Note: the PDK is modified. The flow below ran on ASAP7 with modified .lib files, in which the cells' delays, pin capacitances and power were randomly rescaled. The results are therefore not those of the original ASAP7. The other PDK files (.lef, .gds, wire RC) are unchanged.

--- src/rtl/vga_circle_ctrl.sv ---
// vga_circle_ctrl
// ---------------------------------------------------------------------------
// Frame-synchronous animation controller for the VGA circle renderer.
// Once per FRAME_DIV vsync rising edges it recomputes the circle's radius
// (from latched grow/shrink key requests), its center (constant-speed bounce
// inside the active area) and its fill color (next palette entry on any
// wall bounce). New values are built in shadow registers and committed in a
// single cycle, so the pixel generator never sees a mixed parameter set.
//
// Ports
//   clk        in   1   system/pixel clock
//   rst_n      in   1   synchronous active-low reset
//   vsync      in   1   vertical sync from the timing generator (high = pulse)
//   run        in   1   1 = motion enabled, 0 = center frozen
//   key_grow   in   1   one-cycle request: radius += R_STEP
//   key_shrink in   1   one-cycle request: radius -= R_STEP
//   cx         out  10  circle center x
//   cy         out  10  circle center y
//   radius     out  10  circle radius
//   color      out  16  RGB565 fill color
//   upd_done   out  1   one-cycle pulse when new parameters are committed
//
// Handshake: there is no valid/ready pair here. key_grow/key_shrink are
// fire-and-forget pulses captured into sticky flags; upd_done is a pure
// notification pulse with no back-pressure.
// ---------------------------------------------------------------------------
module vga_circle_ctrl #(
    parameter int H_ACTIVE  = 640,
    parameter int V_ACTIVE  = 480,
    parameter int X0        = 320,
    parameter int Y0        = 240,
    parameter int R0        = 40,
    parameter int R_MIN     = 16,
    parameter int R_MAX     = 96,
    parameter int R_STEP    = 4,
    parameter int STEP      = 2,
    parameter int FRAME_DIV = 1
) (
    input  logic        clk,
    input  logic        rst_n,
    input  logic        vsync,
    input  logic        run,
    input  logic        key_grow,
    input  logic        key_shrink,
    output logic [9:0]  cx,
    output logic [9:0]  cy,
    output logic [9:0]  radius,
    output logic [15:0] color,
    output logic        upd_done
);

    localparam logic [7:0]         DIV_LAST = 8'(FRAME_DIV - 1);
    localparam logic [10:0]        R_MIN_W  = 11'(R_MIN);
    localparam logic [10:0]        R_MAX_W  = 11'(R_MAX);
    localparam logic [10:0]        R_STEP_W = 11'(R_STEP);
    localparam logic signed [10:0] STEP_S   = 11'(STEP);
    localparam logic signed [10:0] H_LIM    = 11'(H_ACTIVE - 1);
    localparam logic signed [10:0] V_LIM    = 11'(V_ACTIVE - 1);

    typedef enum logic [2:0] {
        IDLE   = 3'd0,
        CALC_R = 3'd1,
        CALC_X = 3'd2,
        CALC_Y = 3'd3,
        COMMIT = 3'd4
    } state_t;

    // Result of one axis step: new position, new direction, bounce flag.
    typedef struct packed {
        logic signed [10:0] pos;
        logic               neg;
        logic               bounce;
    } axis_t;

    state_t             state;
    logic               vs_q;
    logic               trig;
    logic [7:0]         div_cnt;
    logic               pend_grow;
    logic               pend_shrink;
    logic               dx_neg;
    logic               dy_neg;
    logic [2:0]         pal_idx;

    // Shadow values, only visible on the outputs after COMMIT.
    logic [10:0]        r_n;
    logic signed [10:0] x_n;
    logic signed [10:0] y_n;
    logic               dx_n_neg;
    logic               dy_n_neg;
    logic               bounce_x;
    logic               bounce_y;

    logic [10:0]        r_cur;
    logic [10:0]        r_grow;
    logic [10:0]        r_shrink;
    logic [10:0]        r_calc;
    axis_t              ax;
    axis_t              ay;

    function automatic logic [15:0] palette(input logic [2:0] idx);
        case (idx)
            3'd0:    palette = 16'hF800;
            3'd1:    palette = 16'hFFE0;
            3'd2:    palette = 16'h07E0;
            3'd3:    palette = 16'h07FF;
            3'd4:    palette = 16'h001F;
            3'd5:    palette = 16'hF81F;
            3'd6:    palette = 16'hFFFF;
            default: palette = 16'hFD20;
        endcase
    endfunction

    // One axis update: move by STEP in the current direction; if the circle
    // would cross a wall, clamp it against that wall and reverse. The clamp
    // also pulls back a circle that grew past the wall.
    function automatic axis_t axis_step(input logic [9:0]         pos,
                                        input logic               neg,
                                        input logic [10:0]        r,
                                        input logic signed [10:0] lim,
                                        input logic               en);
        axis_t              res;
        logic signed [10:0] p;
        logic signed [10:0] rs;
        logic signed [10:0] t;
        p          = signed'({1'b0, pos});
        rs         = signed'(r);
        t          = p;
        res.pos    = p;
        res.neg    = neg;
        res.bounce = 1'b0;
        if (en) begin
            if (!neg) begin
                t = p + STEP_S;
                if (t + rs > lim) begin
                    res.pos    = lim - rs;
                    res.neg    = 1'b1;
                    res.bounce = 1'b1;
                end else begin
                    res.pos = t;
                end
            end else begin
                t = p - STEP_S;
                if (t < rs) begin
                    res.pos    = rs;
                    res.neg    = 1'b0;
                    res.bounce = 1'b1;
                end else begin
                    res.pos = t;
                end
            end
        end
        return res;
    endfunction

    assign trig = vsync & ~vs_q;

    always_comb begin
        r_cur    = {1'b0, radius};
        r_grow   = r_cur + R_STEP_W;
        r_shrink = r_cur - R_STEP_W;
        r_calc   = r_cur;
        // Simultaneous grow and shrink cancel out.
        if (pend_grow && !pend_shrink) begin
            r_calc = (r_grow > R_MAX_W) ? R_MAX_W : r_grow;
        end else if (pend_shrink && !pend_grow) begin
            // Compare before subtracting so a small radius cannot wrap.
            r_calc = (r_cur < R_MIN_W + R_STEP_W) ? R_MIN_W : r_shrink;
        end
    end

    assign ax = axis_step(cx, dx_neg, r_n, H_LIM, run);
    assign ay = axis_step(cy, dy_neg, r_n, V_LIM, run);

    always_ff @(posedge clk) begin
        if (!rst_n) begin
            state       <= IDLE;
            vs_q        <= 1'b1;  // vsync already high at release is not an edge
            div_cnt     <= 8'd0;
            pend_grow   <= 1'b0;
            pend_shrink <= 1'b0;
            dx_neg      <= 1'b0;
            dy_neg      <= 1'b0;
            pal_idx     <= 3'd0;
            r_n         <= 11'(R0);
            x_n         <= 11'(X0);
            y_n         <= 11'(Y0);
            dx_n_neg    <= 1'b0;
            dy_n_neg    <= 1'b0;
            bounce_x    <= 1'b0;
            bounce_y    <= 1'b0;
            cx          <= 10'(X0);
            cy          <= 10'(Y0);
            radius      <= 10'(R0);
            color       <= 16'hF800;
            upd_done    <= 1'b0;
        end else begin
            vs_q        <= vsync;
            upd_done    <= 1'b0;
            pend_grow   <= pend_grow | key_grow;
            pend_shrink <= pend_shrink | key_shrink;

            case (state)
                IDLE: begin
                    if (trig) begin
                        if (div_cnt == DIV_LAST) begin
                            div_cnt <= 8'd0;
                            state   <= CALC_R;
                        end else begin
                            div_cnt <= div_cnt + 8'd1;
                        end
                    end
                end
                CALC_R: begin
                    r_n         <= r_calc;
                    // Consume pending requests; a pulse in this very cycle
                    // survives for the next update.
                    pend_grow   <= key_grow;
                    pend_shrink <= key_shrink;
                    state       <= CALC_X;
                end
                CALC_X: begin
                    x_n      <= ax.pos;
                    dx_n_neg <= ax.neg;
                    bounce_x <= ax.bounce;
                    state    <= CALC_Y;
                end
                CALC_Y: begin
                    y_n      <= ay.pos;
                    dy_n_neg <= ay.neg;
                    bounce_y <= ay.bounce;
                    state    <= COMMIT;
                end
                COMMIT: begin
                    cx       <= x_n[9:0];
                    cy       <= y_n[9:0];
                    radius   <= r_n[9:0];
                    dx_neg   <= dx_n_neg;
                    dy_neg   <= dy_n_neg;
                    // A corner hit still advances the palette only once.
                    if (bounce_x || bounce_y) begin
                        pal_idx <= pal_idx + 3'd1;
                        color   <= palette(pal_idx + 3'd1);
                    end
                    upd_done <= 1'b1;
                    state    <= IDLE;
                end
                default: state <= IDLE;
            endcase
        end
    end

endmodule
--- config.mk ---
export PLATFORM = asap7
export DESIGN_NAME = vga_circle_ctrl
export DESIGN_NICKNAME = d
export VERILOG_FILES = /design/src/rtl/vga_circle_ctrl.sv
export SDC_FILE = /design/constraint.sdc
export NUM_CORES = 1
export LEC_CHECK = 0
export BUFFER_PORTS_ARGS = -buffer_cell BUFx2_ASAP7_75t_R
export CORE_MARGIN = 1
export CORE_UTILIZATION = 53
export CORNER = WC
export DETAILED_ROUTE_END_ITERATION = 6
export GPL_ROUTABILITY_DRIVEN = 0
export PLACE_DENSITY = 0.71
export SYNTH_ARGS = -nofsm -noshare
export SYNTH_HDL_FRONTEND = slang
export SYNTH_SLANG_ARGS = --single-unit
export TNS_END_PERCENT = 30
export WC_NLDM_LIB_FILES = /design/modified/asap7sc7p5t_AO_RVT_SS_nldm_211120.lib /design/modified/asap7sc7p5t_INVBUF_RVT_SS_nldm_220122.lib /design/modified/asap7sc7p5t_OA_RVT_SS_nldm_211120.lib /design/modified/asap7sc7p5t_SIMPLE_RVT_SS_nldm_211120.lib /design/modified/asap7sc7p5t_SEQ_RVT_SS_nldm_220123.lib
--- constraint.sdc ---
# times in ps, capacitances in fF
create_clock -name clk -period 1590 [get_ports clk]
set_input_delay 0 -clock clk [delete_from_list [all_inputs] [get_ports clk]]
set_output_delay 0 -clock clk [all_outputs]
set_load 10 [all_outputs]
--- asap7_excerpts/config.mk ---
# Some lines of asap7/config.mk
# A value set with ?= is a default, which the design's own settings replace.
export DONT_USE_CELLS          = *x1p*_ASAP7* *xp*_ASAP7*
export DONT_USE_CELLS          += SDF* ICG*
export PLACE_DENSITY ?= 0.60
export MIN_ROUTING_LAYER       ?= M2
export MIN_CLK_ROUTING_LAYER   ?= M4
export MAX_ROUTING_LAYER       ?= M7
--- asap7_excerpts/tech.lef ---
# Some lines of asap7/lef/asap7_tech_1x_201209.lef
LAYER M2
  TYPE ROUTING ;
  DIRECTION HORIZONTAL ;
  WIDTH 0.018 ;
  PITCH 0.045 0.036 ;
END M2
LAYER M3
  TYPE ROUTING ;
  DIRECTION VERTICAL ;
  PITCH 0.036 ;
  WIDTH 0.018 ;
END M3
LAYER M4
  TYPE ROUTING ;
  DIRECTION HORIZONTAL ;
  PITCH 0.048 ;
  WIDTH 0.024 ;
END M4
LAYER M5
  TYPE ROUTING ;
  DIRECTION VERTICAL ;
  PITCH 0.048 ;
  WIDTH 0.024 ;
END M5
LAYER M6
  TYPE ROUTING ;
  DIRECTION HORIZONTAL ;
  PITCH 0.064 ;
  WIDTH 0.032 ;
END M6
LAYER M7
  TYPE ROUTING ;
  DIRECTION VERTICAL ;
  PITCH 0.064 ;
  WIDTH 0.032 ;
  TYPE ROUTING ;
  DIRECTION VERTICAL ;
END M7
# Some lines of asap7/lef/asap7sc7p5t_28_R_1x_220121a.lef
SITE asap7sc7p5t
  CLASS CORE ;
  SIZE 0.054 BY 0.270 ;
END asap7sc7p5t
--- asap7_excerpts/setRC.tcl ---
# Some lines of asap7/setRC.tcl
# kohm/um and fF/um, for estimates until the routed wires are extracted.
set_layer_rc -layer M2 -resistance 4.62311E-02 -capacitance 1.84542E-01
set_layer_rc -layer M3 -resistance 3.63251E-02 -capacitance 1.53955E-01
set_layer_rc -layer M4 -resistance 2.03083E-02 -capacitance 1.89434E-01
set_layer_rc -layer M5 -resistance 1.93005E-02 -capacitance 1.71593E-01
set_layer_rc -layer M6 -resistance 1.18619E-02 -capacitance 1.76146E-01
set_layer_rc -layer M7 -resistance 1.25311E-02 -capacitance 1.47030E-01
set_wire_rc -signal -resistance 3.23151E-02 -capacitance 1.73323E-01
set_wire_rc -clock -resistance 5.13971E-02 -capacitance 1.44549E-01
--- asap7_excerpts/modified/cells.lib ---
/* modified .lib (not the original values) */
/* An excerpt, not the whole library; the values are the modified ones that the flow read. It holds,
   for a selection of cell families, the type with the most instances after synthesis of run 1. It
   also covers part of the worst setup path after layout of run 1. Delay tables are given for some
   arcs of that path, cut to the rows and columns near its slews and loads. Where several tables fit
   an arc's edges, the slowest sets its delay; tables that set no delay on this path are left out.
   The other tables are samples, cut to their first index points. All files have the units and
   conditions of the first. Other cells, attributes and tables are omitted. */
/* /design/modified/asap7sc7p5t_AO_RVT_SS_nldm_211120.lib (modified) */
library (asap7sc7p5t_AO_RVT_SS_nldm_211120) {
  delay_model : table_lookup;
  capacitive_load_unit (1,ff);
  leakage_power_unit : "1pW";
  time_unit : "1ps";
  voltage_unit : "1V";
  nom_voltage : 0.63;
  lu_table_template (delay_template_7x7_x1) {
    variable_1 : input_net_transition;
    variable_2 : total_output_net_capacitance;
  }
  cell (AO21x1_ASAP7_75t_R) {
    area : 0.08748;
    leakage_power () {
      value : 1467.92;
    }
    pin (Y) {
      direction : output;
      function : "(A1 * A2) + (B)";
      max_capacitance : 46.08;
    }
    pin (A1) {
      direction : input;
      capacitance : 0.560812;
    }
    pin (A2) {
      direction : input;
      capacitance : 0.575795;
    }
    pin (B) {
      direction : input;
      capacitance : 0.576764;
    }
  }
  cell (AOI21x1_ASAP7_75t_R) {
    area : 0.11664;
    pin (Y) {
      direction : output;
      function : "(!A1 * !B) + (!A2 * !B)";
      max_capacitance : 23.04;
      timing () {
        related_pin : "A2";
        timing_sense : negative_unate;
        timing_type : combinational;
        cell_rise (delay_template_7x7_x1) {
          index_1 ("20, 40, 80");
          index_2 ("0.36, 0.72, 1.44");
          values ( \
            "10.1829, 11.6697, 14.5352", \
            "12.376, 14.1621, 17.4823", \
            "15.3029, 17.5351, 21.6745" \
          );
        }
      }
    }
    pin (A1) {
      direction : input;
      capacitance : 1.1221;
    }
    pin (A2) {
      direction : input;
      capacitance : 0.965034;
    }
    pin (B) {
      direction : input;
      capacitance : 1.16232;
    }
  }
}
/* /design/modified/asap7sc7p5t_INVBUF_RVT_SS_nldm_220122.lib (modified) */
library (asap7sc7p5t_INVBUF_RVT_SS_nldm_211120) {
  lu_table_template (delay_template_7x7_x1) {
    variable_1 : input_net_transition;
    variable_2 : total_output_net_capacitance;
  }
  cell (BUFx2_ASAP7_75t_R) {
    area : 0.0729;
    leakage_power () {
      value : 2187.64;
    }
    pin (Y) {
      direction : output;
      function : "A";
      max_capacitance : 92.16;
      timing () {
        related_pin : "A";
        timing_sense : positive_unate;
        timing_type : combinational;
        cell_rise (delay_template_7x7_x1) {
          index_1 ("5, 10, 20");
          index_2 ("1.44, 2.88, 5.76");
          values ( \
            "18.5494, 22.5756, 29.9177", \
            "19.9912, 24.0355, 31.302", \
            "22.7217, 26.7295, 34.0783" \
          );
        }
      }
    }
    pin (A) {
      direction : input;
      capacitance : 0.49637;
    }
  }
  cell (INVx1_ASAP7_75t_R) {
    area : 0.04374;
    leakage_power () {
      value : 657.657;
    }
    pin (Y) {
      direction : output;
      function : "!A";
      max_capacitance : 46.08;
      timing () {
        related_pin : "A";
        timing_sense : negative_unate;
        timing_type : combinational;
        cell_rise (delay_template_7x7_x1) {
          index_1 ("5, 10, 20");
          index_2 ("0.72, 1.44");
          values ( \
            "6.55778, 9.65138", \
            "7.72563, 10.8406", \
            "10.0386, 13.219" \
          );
        }
      }
    }
    pin (A) {
      direction : input;
      capacitance : 0.613492;
    }
  }
}
/* /design/modified/asap7sc7p5t_OA_RVT_SS_nldm_211120.lib (modified) */
library (asap7sc7p5t_OA_RVT_SS_nldm_211120) {
  lu_table_template (delay_template_7x7_x1) {
    variable_1 : input_net_transition;
    variable_2 : total_output_net_capacitance;
  }
  cell (OA211x2_ASAP7_75t_R) {
    area : 0.11664;
    leakage_power () {
      value : 3591.55;
    }
    pin (Y) {
      direction : output;
      function : "(A1 * B * C) + (A2 * B * C)";
      max_capacitance : 92.16;
    }
    pin (A1) {
      direction : input;
      capacitance : 0.515871;
    }
    pin (A2) {
      direction : input;
      capacitance : 0.548799;
    }
    pin (B) {
      direction : input;
      capacitance : 0.416034;
    }
    pin (C) {
      direction : input;
      capacitance : 0.427678;
    }
  }
  cell (OA21x2_ASAP7_75t_R) {
    area : 0.10206;
    pin (Y) {
      direction : output;
      function : "(A1 * B) + (A2 * B)";
      max_capacitance : 92.16;
      timing () {
        related_pin : "A2";
        timing_sense : positive_unate;
        timing_type : combinational;
        cell_fall (delay_template_7x7_x1) {
          index_1 ("20, 40, 80");
          index_2 ("1.44, 2.88, 5.76");
          values ( \
            "25.3557, 28.6942, 34.1644", \
            "29.263, 32.5847, 37.9038", \
            "35.8026, 39.2491, 44.8778" \
          );
        }
      }
    }
    pin (A1) {
      direction : input;
      capacitance : 0.584826;
    }
    pin (A2) {
      direction : input;
      capacitance : 0.618933;
    }
    pin (B) {
      direction : input;
      capacitance : 0.606033;
    }
  }
}
/* /design/modified/asap7sc7p5t_SIMPLE_RVT_SS_nldm_211120.lib (modified) */
library (asap7sc7p5t_SIMPLE_RVT_SS_nldm_211120) {
  lu_table_template (delay_template_7x7_x1) {
    variable_1 : input_net_transition;
    variable_2 : total_output_net_capacitance;
  }
  power_lut_template (power_template_7x7_x1) {
    variable_1 : input_transition_time;
    variable_2 : total_output_net_capacitance;
  }
  cell (AND2x2_ASAP7_75t_R) {
    area : 0.08748;
    leakage_power () {
      value : 4200.74;
    }
    pin (Y) {
      direction : output;
      function : "(A * B)";
      max_capacitance : 92.16;
      timing () {
        related_pin : "A";
        timing_sense : positive_unate;
        timing_type : combinational;
        cell_fall (delay_template_7x7_x1) {
          index_1 ("10, 20, 40");
          index_2 ("1.44, 2.88, 5.76");
          values ( \
            "18.8164, 21.6607, 26.4713", \
            "20.9421, 23.7931, 28.6045", \
            "25.3868, 28.2271, 33.0574" \
          );
        }
      }
    }
    pin (A) {
      direction : input;
      capacitance : 0.420646;
    }
    pin (B) {
      direction : input;
      capacitance : 0.460965;
    }
  }
  cell (MAJx2_ASAP7_75t_R) {
    area : 0.13122;
    leakage_power () {
      value : 2502.3;
    }
    pin (Y) {
      direction : output;
      function : "(A * B) + (A * C) + (B * C)";
      max_capacitance : 92.16;
      timing () {
        related_pin : "A";
        timing_sense : positive_unate;
        timing_type : combinational;
        cell_rise (delay_template_7x7_x1) {
          index_1 ("5, 10, 20");
          index_2 ("1.44, 2.88");
          values ( \
            "19.9773, 23.6877", \
            "20.9383, 24.6384", \
            "22.9525, 26.6444" \
          );
        }
      }
    }
    pin (A) {
      direction : input;
      capacitance : 0.533645;
    }
    pin (B) {
      direction : input;
      capacitance : 1.00438;
    }
    pin (C) {
      direction : input;
      capacitance : 0.847316;
    }
  }
  cell (NAND2x1_ASAP7_75t_R) {
    area : 0.08748;
    leakage_power () {
      value : 1438.06;
    }
    pin (Y) {
      direction : output;
      function : "(!A) + (!B)";
      max_capacitance : 46.08;
      timing () {
        related_pin : "A";
        timing_sense : negative_unate;
        timing_type : combinational;
        cell_rise (delay_template_7x7_x1) {
          index_1 ("5, 10, 20");
          index_2 ("0.72, 1.44");
          values ( \
            "10.2654, 13.5204", \
            "11.393, 14.676", \
            "13.8191, 17.0821" \
          );
        }
      }
      internal_power () {
        related_pin : "B";
        rise_power (power_template_7x7_x1) {
          index_1 ("5, 10");
          index_2 ("0.72, 1.44");
          values ( \
            "0.134706, 0.138919", \
            "0.129173, 0.134449" \
          );
        }
      }
    }
    pin (A) {
      direction : input;
      capacitance : 0.841658;
    }
    pin (B) {
      direction : input;
      capacitance : 0.841244;
    }
  }
  cell (NOR2x1_ASAP7_75t_R) {
    area : 0.08748;
    leakage_power () {
      value : 1731.24;
    }
    pin (Y) {
      direction : output;
      function : "(!A * !B)";
      max_capacitance : 46.08;
      timing () {
        related_pin : "A";
        timing_sense : negative_unate;
        timing_type : combinational;
        cell_rise (delay_template_7x7_x1) {
          index_1 ("5, 10");
          index_2 ("0.72, 1.44");
          values ( \
            "8.08793, 10.785", \
            "9.03454, 11.7516" \
          );
        }
      }
    }
    pin (A) {
      direction : input;
      capacitance : 0.977813;
    }
    pin (B) {
      direction : input;
      capacitance : 0.99388;
    }
  }
  cell (OR3x1_ASAP7_75t_R) {
    area : 0.08748;
    leakage_power () {
      value : 1970.85;
    }
    pin (Y) {
      direction : output;
      function : "(A) + (B) + (C)";
      max_capacitance : 46.08;
    }
    pin (A) {
      direction : input;
      capacitance : 0.659015;
    }
    pin (B) {
      direction : input;
      capacitance : 0.613084;
    }
    pin (C) {
      direction : input;
      capacitance : 0.613709;
    }
  }
  cell (OR5x1_ASAP7_75t_R) {
    area : 0.11664;
    pin (Y) {
      direction : output;
      function : "(A) + (B) + (C) + (D) + (E)";
      max_capacitance : 46.08;
      timing () {
        related_pin : "B";
        timing_sense : positive_unate;
        timing_type : combinational;
        cell_fall (delay_template_7x7_x1) {
          index_1 ("80, 160");
          index_2 ("2.88, 5.76, 11.52");
          values ( \
            "89.2974, 106.07, 134.858", \
            "100.413, 117.752, 147.172" \
          );
        }
      }
    }
    pin (A) {
      direction : input;
      capacitance : 0.57967;
    }
    pin (B) {
      direction : input;
      capacitance : 0.521687;
    }
    pin (C) {
      direction : input;
      capacitance : 0.519833;
    }
    pin (D) {
      direction : input;
      capacitance : 0.521369;
    }
    pin (E) {
      direction : input;
      capacitance : 0.566004;
    }
  }
  cell (XNOR2x2_ASAP7_75t_R) {
    area : 0.16038;
    leakage_power () {
      value : 5477.53;
    }
    pin (Y) {
      direction : output;
      function : "(A * B) + (!A * !B)";
      max_capacitance : 92.16;
      timing () {
        related_pin : "B";
        timing_sense : negative_unate;
        timing_type : combinational;
        when : "!A";
        cell_fall (delay_template_7x7_x1) {
          index_1 ("10, 20, 40");
          index_2 ("1.44, 2.88, 5.76, 11.52");
          values ( \
            "45.5213, 50.3454, 58.1118, 71.4387", \
            "48.1183, 52.9326, 60.7106, 74.0401", \
            "52.7742, 57.5964, 65.3671, 78.6866" \
          );
        }
      }
      internal_power () {
        related_pin : "B";
        when : "!A";
        rise_power (power_template_7x7_x1) {
          index_1 ("5, 10, 20");
          index_2 ("1.44, 2.88");
          values ( \
            "0.288452, 0.292567", \
            "0.285812, 0.289841", \
            "0.283209, 0.287261" \
          );
        }
      }
    }
    pin (A) {
      direction : input;
      capacitance : 1.01948;
    }
    pin (B) {
      direction : input;
      capacitance : 0.970434;
    }
  }
}
/* /design/modified/asap7sc7p5t_SEQ_RVT_SS_nldm_220123.lib (modified) */
library (asap7sc7p5t_SEQ_RVT_SS_nldm_220123) {
  lu_table_template (delay_template_7x7) {
    variable_1 : input_net_transition;
    variable_2 : total_output_net_capacitance;
  }
  power_lut_template (passive_power_template_7x1) {
    variable_1 : input_transition_time;
  }
  cell (DFFHQNx1_ASAP7_75t_R) {
    area : 0.2916;
    leakage_power () {
      value : 3903.82;
    }
    pin (QN) {
      direction : output;
      function : "IQN";
      max_capacitance : 46.08;
      timing () {
        related_pin : "CLK";
        timing_sense : non_unate;
        timing_type : rising_edge;
        cell_fall (delay_template_7x7) {
          index_1 ("20, 40, 80");
          index_2 ("5.76, 11.52");
          values ( \
            "120.554, 153.25", \
            "127.729, 160.484", \
            "138.884, 171.65" \
          );
        }
      }
    }
    pin (CLK) {
      direction : input;
      capacitance : 0.540432;
      internal_power () {
        when : "(!D * !QN)";
        fall_power (passive_power_template_7x1) {
          index_1 ("5, 10");
          values ( \
            "0.320424, 0.318931" \
          );
        }
      }
    }
    pin (D) {
      direction : input;
      capacitance : 0.634918;
    }
    ff (IQN,IQNN) {
      clocked_on : "CLK";
      next_state : "!D";
    }
  }
}
Results with the modified .lib:
== Use of the excerpt's cells after synthesis of run 1 ==
{| class="wikitable"
|+ Instances and area
! cell !! number !! total area (um^2)
|-
| BUFx2 || 92 || 6.707
|-
| DFFHQNx1 || 88 || 25.661
|-
| INVx1 || 83 || 3.630
|-
| NAND2x1 || 80 || 6.998
|-
| AO21x1 || 69 || 6.036
|-
| OA211x2 || 59 || 6.882
|-
| XNOR2x2 || 46 || 7.377
|-
| AND2x2 || 45 || 3.937
|-
| OA21x2 || 41 || 4.184
|-
| OR3x1 || 37 || 3.237
|-
| NOR2x1 || 33 || 2.887
|-
| AOI21x1 || 15 || 1.750
|-
| MAJx2 || 13 || 1.706
|-
| OR5x1 || 6 || 0.700
|-
| types not in the excerpt (25) || 252 || 32.236
|-
| all cells || 959 || 113.928
|}

== Cell delays on the worst setup path of the routed design of run 1 ==
Loads are pin plus wire capacitance. Wire resistance can move a delay away from a plain table lookup.

* Kind: register to register
* Launch clock arrival: 75.5 ps

{| class="wikitable"
|+ Arcs
! cell !! arc !! transitions !! wire delay to the input (ps) !! input slew (ps) !! fanout !! load capacitance (fF) !! cell delay (ps)
|-
| DFFHQNx1 || CLK to QN || rise to fall || 0.0 || 40.3 || 14 || 10.03 || 151.7
|-
| OR5x1 || B to Y || fall to fall || 0.6 || 134.4 || 12 || 10.39 || 136.3
|-
| XNOR2x2 || B to Y || fall to rise || 0.6 || 122.4 || 3 || 2.62 || 60.2
|-
| XNOR2x2 || B to Y || rise to fall || 0.1 || 27.0 || 4 || 3.72 || 56.7
|-
| OR4x1 || C to Y || fall to fall || 0.2 || 27.1 || 2 || 1.53 || 62.1
|-
| OA21x2 || A2 to Y || fall to fall || 0.1 || 28.9 || 1 || 0.77 || 25.5
|-
| OA22x2 || A1 to Y || fall to fall || 0.1 || 9.0 || 2 || 1.20 || 23.9
|-
| AND2x2 || A to Y || fall to fall || 0.1 || 11.0 || 4 || 3.26 || 22.4
|-
| OA21x2 || A1 to Y || fall to fall || 0.3 || 14.9 || 9 || 8.61 || 37.1
|-
| OR4x1 || C to Y || fall to fall || 1.7 || 36.0 || 1 || 1.01 || 59.5
|-
| AOI21x1 || A2 to Y || fall to rise || 0.1 || 26.4 || 1 || 0.88 || 13.1
|}

* Arrival time: 728.0 ps
* Data required time: 1640.8 ps
* Setup slack: 912.8 ps

Results with the modified .lib:
==> results of run 1 <==
==> final cells by class <==
type	instances	area, um2
fill	1121	95.3
multi-input combinational	692	77.5
sequential	88	25.7
timing repair buffer	80	6.02
inverter	83	3.63
tap	108	3.15
clock inverter	6	1.08
clock buffer	10	1.06
==> repair_timing <==
action                                 in CTS  in global routing
endpoints found under the hold margin      20                  1
gates resized for setup                     0                  0
hold buffers                               14                  1
==> worst max-delay path by stage <==
| stage | depth (start not counted) | to |
|---|---|---|
| 6_report | 10 | bounce_y$_SDFFE_PN0P_ |
| 5_1_grt | 10 | bounce_y$_SDFFE_PN0P_ |
| 4_1_cts | 10 | bounce_y$_SDFFE_PN0P_ |
| 3_5_place_dp | 10 | bounce_y$_SDFFE_PN0P_ |
| 3_3_place_gp | 10 | bounce_y$_SDFFE_PN0P_ |
| 2_1_floorplan | 12 | x_n[7]$_SDFFE_PN0P_ |
==> placed cells by master (no fill, tap or decap), drive strengths merged <==
master	n
AND2	45
AND3	44
AND4	12
AND5	8
AO21	69
AO211	9
AO22	7
AO221	29
AO222	2
AO31	5
AO32	14
AO33	1
AOI21	15
AOI211	4
AOI22	3
BUF	90
CKINVDC	2
DFFHQN	88
INV	87
MAJ	13
NAND2	80
NAND3	9
NOR2	33
NOR3	11
OA21	41
OA211	59
OA22	6
OA31	3
OA33	3
OAI21	16
OAI22	4
OR2	29
OR3	37
OR4	13
OR5	6
XNOR2	48
XOR2	14
==> layer usage <==
| metal | track usage, % | up-vias | wire length [um] |
|---|---|---|---|
| M1 | - | 3387 | - |
| M7 | 0 | - | 0 |
| M5 | 1.67 | 0 | 38 |
| M3 | 21.1 | 586 | 1220 |
| M6 | 0 | 0 | 0 |
| M4 | 2.17 | 57 | 260 |
| M2 | 27.4 | 4855 | 1040 |
==> through the flow <==
stage	utilization, %	instance area (um2)	setup slack (ps)	cells	hold WS (ps)
after floorplan	-	114	1038	959	4.40
after global placement	53.8	115	933	1036	23.4
after detailed placement	53.8	115	927	1036	23.5
after CTS	55.3	118	919	1066	1.66
after global routing	55.4	118	900	1067	10.5
final	55.4	118	913	1067	12.2
==> report_power, final <==
| part | switching (uW) | internal (uW) | total (uW) |
|---|---|---|---|
| clock | 23.8 | 11.4 | 35.2 |
| combinational | 3.90 | 2.23 | 8.23 |
| sequential | 0.371 | 36.6 | 37.2 |
| total | 28.1 | 50.2 | 80.7 |
==> state kept, by name, summed over array words and instances (netlist names), 3 cells and up <==
signal	count
color	4
state	3
r_n	10
y_n	10
div_cnt	8
cy	10
radius	10
cx	10
pal_idx	3
x_n	10
==> kinds of logic after synthesis <==
kind of cell | Yosys count | synth area share (%)
flops | 88 | 22.5
buf+inv | 179 | 9.48
simple gates | 327 | 27.1
xor+xnor | 62 | 8.75
fa+ha+maj | 13 | 1.50
compound gates | 290 | 30.7
==> worst max-delay path: stages, from the launching register on <==
cell and delay [ps]:
DFFHQNx1 152, OR5x1 136, XNOR2x2 60, XNOR2x2 57, OR4x1 62, OA21x2 26, OA22x2 24, AND2x2 22
OA21x2 37, OR4x1 60, AOI21x1 13
==> impl_metrics.env, run 1 <==
export IMPL_critPathArrivalTime_ps=728
export IMPL_vias_per_cell=8.33
export IMPL_outcome="finished clean"
export IMPL_final_net_count=960
export IMPL_largest_net_degree_at_the_start_of_global_routing=46
export IMPL_worst_setup_path_type="reg -> reg"
export IMPL_cts_setup_buffers=0
export IMPL_dr_first_iter_drc_count=274
export IMPL_core_area_um2=213
export IMPL_synth_flop_cell="DFFHQNx1"
export IMPL_finalHoldViolations=0
export IMPL_syn_area_um2=114
export IMPL_worstSetupStartpoint="cy[2]$_SDFFE_PN0P_"
export IMPL_synth_async_sr_flop_share_pct=0
export IMPL_timing_final_setup_violations=0
export IMPL_worstRegToRegCells=10
export IMPL_port_buffers=52
export IMPL_grt_use_total_pct=10.8
export IMPL_initial_utilization_pct=53.4
export IMPL_clk_latency_ps=76
export IMPL_netlist_top_cells_area="DFFHQNx1 23%, XNOR2x2 6.5%, NAND2x1 6.1%"
export IMPL_final_period_utilization_pct=42.6
export IMPL_yosys_cell_count_top_type="BUFx2"
export IMPL_crit_required_ps=1641
export IMPL_critPathLaunchType="flop"
export IMPL_critical_path_max_fanout=14
export IMPL_dr_total_vias=8885
export IMPL_static_leakage_power_uw=2.42
export IMPL_min_delay_worst_endpoint="r_n[4]$_SDFFE_PN0P_"
export IMPL_first_global_vias=7446
export IMPL_wire_length_of_the_first_global_routing_pass_mm=3.91
export IMPL_cell_count_after_synthesis=959
export IMPL_clock_tree_htree_level_count=3
export IMPL_yosys_top_cell_area_share_pct=22.5
export IMPL_height_of_the_chip_um=16.7
export IMPL_overflow=0
export IMPL_cts_tree="done"
export IMPL_fin_skew_ps=6.66
export IMPL_yosysWarnings=1
export IMPL_worstHoldPathType="in -> reg"
export IMPL_floorplan_rows=54
export IMPL_clock_pin_transition_on_the_worst_setup_and_hold_timing_paths_ps=40
export IMPL_hold_start="rst_n"
export IMPL_slew_headroom_pct=17.3
export IMPL_cts_sink_count=88
export IMPL_routed_wl_mm=2.56
export IMPL_synth_sequential_area_ratio_pct=22.5
export IMPL_wl_per_cell_um=2.40
export IMPL_critPathCaptureType="flop"
export IMPL_yosysTopAreaCell="DFFHQNx1"
export IMPL_syn_num_nets=965
export IMPL_syn_to_final_growth_pct=3.66
export IMPL_whs_path_depth=3
export IMPL_rsz_0062_raised_after_global_routing="no"
export IMPL_finalSetupTns_ps=0
export IMPL_layout_min_cycle_time_ps=677
export IMPL_synth_commonest_cells="92 x BUFx2, 88 x DFFHQNx1, 83 x INVx1"
export IMPL_p_per_area_mw_per_mm2=683
export IMPL_detail_route_drc_violations=0
export IMPL_postSynthAreaPerCell_um2=0.119
export IMPL_firstDrtPassIters=5
export IMPL_antenna_diode_count=0
export IMPL_post_route_cells_drive_above_1_share_pct=39.0
export IMPL_boundary_pin_count=53
export IMPL_worst_ir_drop_vdd_v=0.000346
export IMPL_max_cap_violations=0
export IMPL_clock_root_buffer="BUFx4"
export IMPL_reg_to_reg_startpoint="cy[2]$_SDFFE_PN0P_"
export IMPL_postRouteAntennaNets=0
export IMPL_reg2reg_to="bounce_y$_SDFFE_PN0P_"
export IMPL_floorplan_die_area_um2=278
export IMPL_synth_seq_cells=88
export IMPL_die_width_um=16.7
export IMPL_numCtsBuffers=9
export IMPL_timing_worst_slew_pin_value_ps=265
export IMPL_final_max_slew_violation_count=0
export IMPL_dp_hpwl_mm=1.75
export IMPL_post_synth_num_cell_types=39
export IMPL_max_clock_path_buffers=2
export IMPL_fmax_mhz=1480
export IMPL_total_power_uw=80.7
export IMPL_rrSetupSlack_ps=913
(Power assumes the default switching activity.)
==> run 2: changes to the inputs <==
--- a/config.mk
+++ b/config.mk
@@ -5,13 +5,14 @@
 export SDC_FILE = /design/constraint.sdc
 export NUM_CORES = 1
 export LEC_CHECK = 0
+export ABC_AREA = 1
 export BUFFER_PORTS_ARGS = -buffer_cell BUFx2_ASAP7_75t_R
 export CORE_MARGIN = 1
 export CORE_UTILIZATION = 53
 export CORNER = WC
 export DETAILED_ROUTE_END_ITERATION = 6
 export GPL_ROUTABILITY_DRIVEN = 0
-export PLACE_DENSITY = 0.71
+export PLACE_DENSITY = 0.74
 export SYNTH_ARGS = -nofsm -noshare
 export SYNTH_HDL_FRONTEND = slang
 export SYNTH_SLANG_ARGS = --single-unit
==> constraint.sdc (replaced) <==
# times in ps, capacitances in fF
create_clock -name clk -period 590 [get_ports clk]
set_input_delay 0 -clock clk [delete_from_list [all_inputs] [get_ports clk]]
set_output_delay 0 -clock clk [all_outputs]
set_load 10 [all_outputs]
Results with the modified .lib:
==> impl_metrics.env, run 2 <==
export IMPL_outcome="finished clean"
export IMPL_critPathLaunchType="flop"
export IMPL_firstDrtPassIters=3
export IMPL_critical_path_depth=15
export IMPL_critPathArrivalTime_ps=562
export IMPL_critPathCaptureType="flop"
export IMPL_worst_ir_drop_vdd_v=0.00137
export IMPL_worstRegToRegCells=15
export IMPL_timing_critical_path_slowest_stage_cell="DFFHQNx1"
export IMPL_critical_path_max_fanout=12
export IMPL_grt_use_total_pct=9.95
export IMPL_worstPathBufferInverterCount=0
export IMPL_hold_ws_ps=6.09
export IMPL_fin_skew_ps=6.44
export IMPL_detail_route_drc_violations=0
export IMPL_max_cap_violations=0
export IMPL_cts_tree="done"
export IMPL_netlist_top_cells_area="DFFHQNx1 21%, OAI21x1 11%, NOR2x1 11%"
export IMPL_synth_sequential_area_ratio_pct=21.5
export IMPL_largest_net_degree_at_the_start_of_global_routing=53
export IMPL_synth_async_sr_flop_share_pct=0
export IMPL_height_of_the_chip_um=17.0
export IMPL_max_clock_path_buffers=2
export IMPL_cts_sink_count=88
export IMPL_wl_per_cell_um=1.90
export IMPL_crit_path_end="y_n[5]$_SDFFE_PN1P_"
export IMPL_routed_wl_mm=2.31
export IMPL_timing_final_setup_violations=0
export IMPL_clock_root_buffer="BUFx4"
export IMPL_antenna_diode_count=0
export IMPL_p_per_area_mw_per_mm2=2220
export IMPL_syn_area_um2=120
export IMPL_cell_count_after_synthesis=1083
export IMPL_reg_to_reg_startpoint="cy[2]$_SDFFE_PN0P_"
export IMPL_cts_setup_buffers=0
export IMPL_worst_slack_ps=82.6
export IMPL_synth_commonest_cells="149 x NOR2x1, 133 x INVx1, 112 x OAI21x1"
export IMPL_timing_worst_slew_pin_value_ps=222
export IMPL_rsz_0062_raised_after_global_routing="no"
export IMPL_clock_pin_transition_on_the_worst_setup_and_hold_timing_paths_ps=38
export IMPL_worstSetupStartpoint="cy[2]$_SDFFE_PN0P_"
export IMPL_postRouteAntennaNets=0
export IMPL_layout_commonest_cell="NOR2x1"
export IMPL_clk_latency_ps=73
export IMPL_post_route_cells_drive_above_1_share_pct=25.9
export IMPL_finalHoldViolations=0
export IMPL_yosysWarnings=1
export IMPL_core_area_um2=222
export IMPL_final_net_count=1107
export IMPL_synth_flop_cell="DFFHQNx1"
export IMPL_post_synth_num_cell_types=36
export IMPL_wire_length_of_the_first_global_routing_pass_mm=3.79
export IMPL_clock_tree_htree_level_count=3
export IMPL_layout_min_cycle_time_ps=507
export IMPL_rrSetupSlack_ps=83
export IMPL_dr_total_vias=8807
export IMPL_finalSetupTns_ps=0
export IMPL_layout_common_cells="149 x NOR2x1, 132 x INVx1, 112 x OAI21x1"
export IMPL_syn_num_nets=1089
export IMPL_final_period_utilization_pct=86.0
export IMPL_floorplan_rows=55
export IMPL_timing_critical_path_max_delay_family="simple AND/OR/NAND/NOR gates"
export IMPL_yosys_cell_count_top_type="NOR2x1"
export IMPL_final_max_slew_violation_count=0
export IMPL_dp_slack_ps=87.6
export IMPL_crit_required_ps=644
export IMPL_cp_cell_sequence="NOR2x2 -> AND2x4 -> AND3x1 -> NOR2x2 -> NOR3x2 -> NOR2x1 -> NAND2x1 -> OAI21x1 -> NOR2x1 -> NOR2x1 -> AOI21x1 -> OAI21x1 -> NAND2x1 -> AOI21x1 -> OAI21x1"
export IMPL_static_leakage_power_uw=2.45
export IMPL_numCtsBuffers=9
export IMPL_initial_utilization_pct=53.8
export IMPL_final_cell_count_no_fill=1216
export IMPL_dp_hpwl_mm=1.75
export IMPL_floorplan_die_area_um2=290
export IMPL_overflow=0
export IMPL_boundary_pin_count=53
export IMPL_slew_headroom_pct=30.7
export IMPL_total_power_uw=278
export IMPL_die_width_um=17.0
export IMPL_fmax_mhz=1970
export IMPL_reg2reg_to="y_n[5]$_SDFFE_PN1P_"
export IMPL_vias_per_cell=7.24
export IMPL_routed_wl_m4_um=220
export IMPL_worst_setup_path_type="reg -> reg"
export IMPL_dr_wl_m3_mm=1.12
export IMPL_yosysTopAreaCell="DFFHQNx1"
export IMPL_first_global_vias=8105
export IMPL_timing_critical_path_slowest_cell_delay_ps=130
export IMPL_yosys_top_cell_area_share_pct=21.5
export IMPL_worstHoldPathType="in -> reg"
export IMPL_postSynthAreaPerCell_um2=0.110
export IMPL_syn_to_final_growth_pct=5.01
export IMPL_total_placed_cells_including_tap_cells=1190
export IMPL_routed_length_on_m2_um=919
export IMPL_synth_seq_cells=88
export IMPL_port_buffers=52
export IMPL_dr_first_iter_drc_count=145
## run 2: changes by cell type after synthesis, sizes merged, moves of 34 or more
cell	previous run	this run
OA21	41	84
INV	83	142
OAI21	16	112
OA211	59	8
AOI21	15	96
XNOR2	48	0
OR3	37	3
NOR2	33	155
## run 2: kinds of logic (layout without fill, tap and decap cells)
kind of cell,count (synthesis),count (layout),share of synthesized area [%]
AOI/OAI and AO/OA,388,388,35.0
xor gates and xnor gates,16,16,2.15
adders and majority gates,4,4,0.439
buffers and inverters,219,242,10.9
DFF,88,88,21.5
and+or+nand+nor,368,368,30.0
## run 2: timing repair
| action | in CTS | in global routing |
|---|---|---|
| endpoints found under the hold margin | 15 | 0 |
| gates resized for setup | 0 | 0 |
| hold buffers | 10 | 0 |
## run 2: report_power, final
| group | internal, uW | switching, uW | total [uW] |
|---|---|---|---|
| Sequential | 100 | 1.56 | 102 |
| Clock | 82.0 | 56.6 | 139 |
| Combinational | 11.0 | 24.3 | 37.4 |
| Total | 193 | 82.4 | 278 |
## run 2: worst reg2reg max path: cells and delay by family (launching register included)
kind            cells  stage delay, ps
compound gates      5              93
flops               1             130
simple gates       10             265
## run 2: through the flow
step           util [%]  area, um2
6_report           56.5        126
5_1_grt            56.5        126
4_1_cts            56.5        126
3_5_place_dp       54.8        122
3_3_place_gp       54.8        122
2_1_floorplan         -        120
## run 2: per-layer routing
metal	global-route usage [%]	part of all wire, %
M2	24.2	40
M3	20.3	49
M4	1.71	9.5
M5	1.92	1.8
M6	0	0
M7	0	0
## run 2: layout make-up
class	count	area, um2
fill	1242	96.6
sequential	88	25.7
multi-input combinational	776	80.9
timing repair buffer	84	6.44
inverter	142	6.36
clock buffer	15	2.93
clock inverter	1	0.102
tap	110	3.21
## run 2: how the worst min path moves through the flow
stage / start / end / slack [ps] / cells past startpoint
2_1_floorplan: key_grow / pend_grow$_SDFF_PN0_ / 13 / 2
3_3_place_gp: key_grow / pend_grow$_SDFF_PN0_ / 33 / 3
3_5_place_dp: key_grow / pend_grow$_SDFF_PN0_ / 33 / 3
4_1_cts: rst_n / y_n[3]$_SDFFE_PN0P_ / 3 / 3
5_1_grt: key_grow / pend_grow$_SDFF_PN0_ / 4 / 6
6_report: rst_n / div_cnt[5]$_SDFFE_PN0P_ / 6 / 3
==> run 3: changes to the inputs <==
--- a/config.mk
+++ b/config.mk
@@ -8,11 +8,11 @@
 export ABC_AREA = 1
 export BUFFER_PORTS_ARGS = -buffer_cell BUFx2_ASAP7_75t_R
 export CORE_MARGIN = 1
-export CORE_UTILIZATION = 53
+export CORE_UTILIZATION = 55
 export CORNER = WC
 export DETAILED_ROUTE_END_ITERATION = 6
 export GPL_ROUTABILITY_DRIVEN = 0
-export PLACE_DENSITY = 0.74
+export PLACE_DENSITY = 0.76
 export SYNTH_ARGS = -nofsm -noshare
 export SYNTH_HDL_FRONTEND = slang
 export SYNTH_SLANG_ARGS = --single-unit
Results with the modified .lib:
==> impl_metrics.env, run 3 (synthesis gave the netlist of run 2 again) <==
export IMPL_timing_final_setup_violations=0
export IMPL_total_power_uw=229
export IMPL_final_period_utilization_pct=86.0
export IMPL_worstSetupStartpoint="cy[2]$_SDFFE_PN0P_"
export IMPL_post_route_cells_drive_above_1_share_pct=25.8
export IMPL_wl_per_cell_um=1.89
export IMPL_syn_to_final_growth_pct=4.12
export IMPL_final_max_slew_violation_count=0
export IMPL_filler_cells=1204
export IMPL_boundary_pin_count=53
export IMPL_finalInstanceArea_um2=124
export IMPL_overflow=0
export IMPL_final_net_count=1106
export IMPL_dp_hpwl_mm=1.74
export IMPL_port_buffers=52
export IMPL_die_width_um=16.7
export IMPL_numCtsBuffers=9
export IMPL_fin_skew_ps=6.39
export IMPL_p_per_area_mw_per_mm2=1840
export IMPL_core_area_um2=214
export IMPL_initial_utilization_pct=55.8
export IMPL_critPathArrivalTime_ps=564
export IMPL_routed_wl_m4_um=209
export IMPL_dr_first_iter_drc_count=172
export IMPL_fmax_mhz=1970
export IMPL_timing_worst_slew_pin_value_ps=228
export IMPL_max_cap_violations=0
export IMPL_firstDrtPassIters=4
export IMPL_outcome="finished clean"
export IMPL_slew_headroom_pct=28.7
export IMPL_worst_ir_drop_vdd_v=0.00106
export IMPL_reg_to_reg_startpoint="cy[2]$_SDFFE_PN0P_"
export IMPL_hold_start="rst_n"
export IMPL_detail_route_drc_violations=0
export IMPL_largest_net_degree_at_the_start_of_global_routing=54
export IMPL_clk_latency_ps=75
export IMPL_clock_pin_transition_on_the_worst_setup_and_hold_timing_paths_ps=39
export IMPL_cts_tree="done"
export IMPL_worstHoldPathType="in -> reg"
export IMPL_critPathCaptureType="flop"
export IMPL_cts_setup_buffers=0
export IMPL_wire_length_of_the_first_global_routing_pass_mm=3.69
export IMPL_postRouteAntennaNets=0
export IMPL_dr_wl_m3_mm=1.14
export IMPL_clock_root_buffer="BUFx4"
export IMPL_worst_setup_path_type="reg -> reg"
export IMPL_routed_wl_mm=2.29
export IMPL_static_leakage_power_uw=2.41
export IMPL_rsz_0062_raised_after_global_routing="no"
export IMPL_first_global_vias=8006
export IMPL_routed_length_on_m2_um=915
export IMPL_antenna_diode_count=0
export IMPL_floorplan_rows=54
export IMPL_layout_min_cycle_time_ps=507
export IMPL_holdBufCountCts=10
export IMPL_cts_sink_count=88
export IMPL_height_of_the_chip_um=16.7
export IMPL_layout_commonest_cell="NOR2x1"
export IMPL_critical_path_max_fanout=12
export IMPL_critPathLaunchType="flop"
export IMPL_grt_use_total_pct=9.92
export IMPL_vias_per_cell=7.28
export IMPL_clock_tree_htree_level_count=3
export IMPL_dpl_instance_area_um2=122
export IMPL_max_clock_path_buffers=2
export IMPL_dr_total_vias=8825
export IMPL_crit_required_ps=647
export IMPL_floorplan_die_area_um2=280
export IMPL_cts_resized=0
export IMPL_finalSetupTns_ps=0
export IMPL_layout_common_cells="149 x NOR2x1, 132 x INVx1, 112 x OAI21x1"
export IMPL_finalHoldViolations=0
## run 3: cell count changes in the layout (fill, tap and decap cells not counted), sizes merged
cell     change
BUF          -7
CKINVDC      +2
INV          +4
## run 3: where the power goes
group	switching, uW	internal [uW]
Sequential	1.54	100
Combinational	24.3	11.0
Clock	62.2	27.8
Total	88.1	139
## run 3: metrics by stage
step / hold slack [ps] / setup slack (ps) / util (%) / instances
after detailed placement: 33.6 / 85.6 / 56.8 / 1187
after global placement: 33.5 / 91.6 / 56.8 / 1187
after floorplan: 13.4 / 140 / - / 1083
final: 0.376 / 82.8 / 58.1 / 1213
after CTS: 1.89 / 82.0 / 58.1 / 1213
after global routing: 0.397 / 60.5 / 58.1 / 1213
## run 3: metal layers
metal | track usage, % | share of wire (%)
M7 | 0 | 0
M6 | 0 | 0
M5 | 1.54 | 1.3
M4 | 2.13 | 9.1
M3 | 20.7 | 50
M2 | 23.6 | 40
## run 3: critical path: stages (launching register included)
cell and delay, ps:
DFFHQNx1 130, NOR2x2 46, AND2x4 28, AND3x1 52
OAI21x1 22, NAND2x2 21, NOR2x1 12, AOI21x1 21
AND2x2 24, NOR2x1 9, NOR2x1 9, AOI21x1 12
OAI21x1 50, AND2x2 27, OA21x2 18
## run 3: worst paths after layout
check                                          endpoint  slack [ps]  depth (start not counted)
worst min register to register       cy[1]$_SDFFE_PN0P_          77                          2
worst max-delay path              bounce_y$_SDFFE_PN0P_          83                         14
worst min-delay path            div_cnt[5]$_SDFFE_PN0P_         0.4                          3
worst max register to register    bounce_y$_SDFFE_PN0P_          83                         14
## run 3: cell type report
type | instances | area (um2) | share of cell area, %
Multi-Input combinational cell | 776 | 80.9 | 64.9
Sequential cell | 88 | 25.7 | 20.6
Timing Repair Buffer | 83 | 6.36 | 5.11
Inverter | 142 | 6.36 | 5.11
Tap cell | 108 | 3.15 | 2.53
Clock inverter | 7 | 1.20 | 0.960
Clock buffer | 9 | 0.919 | 0.738
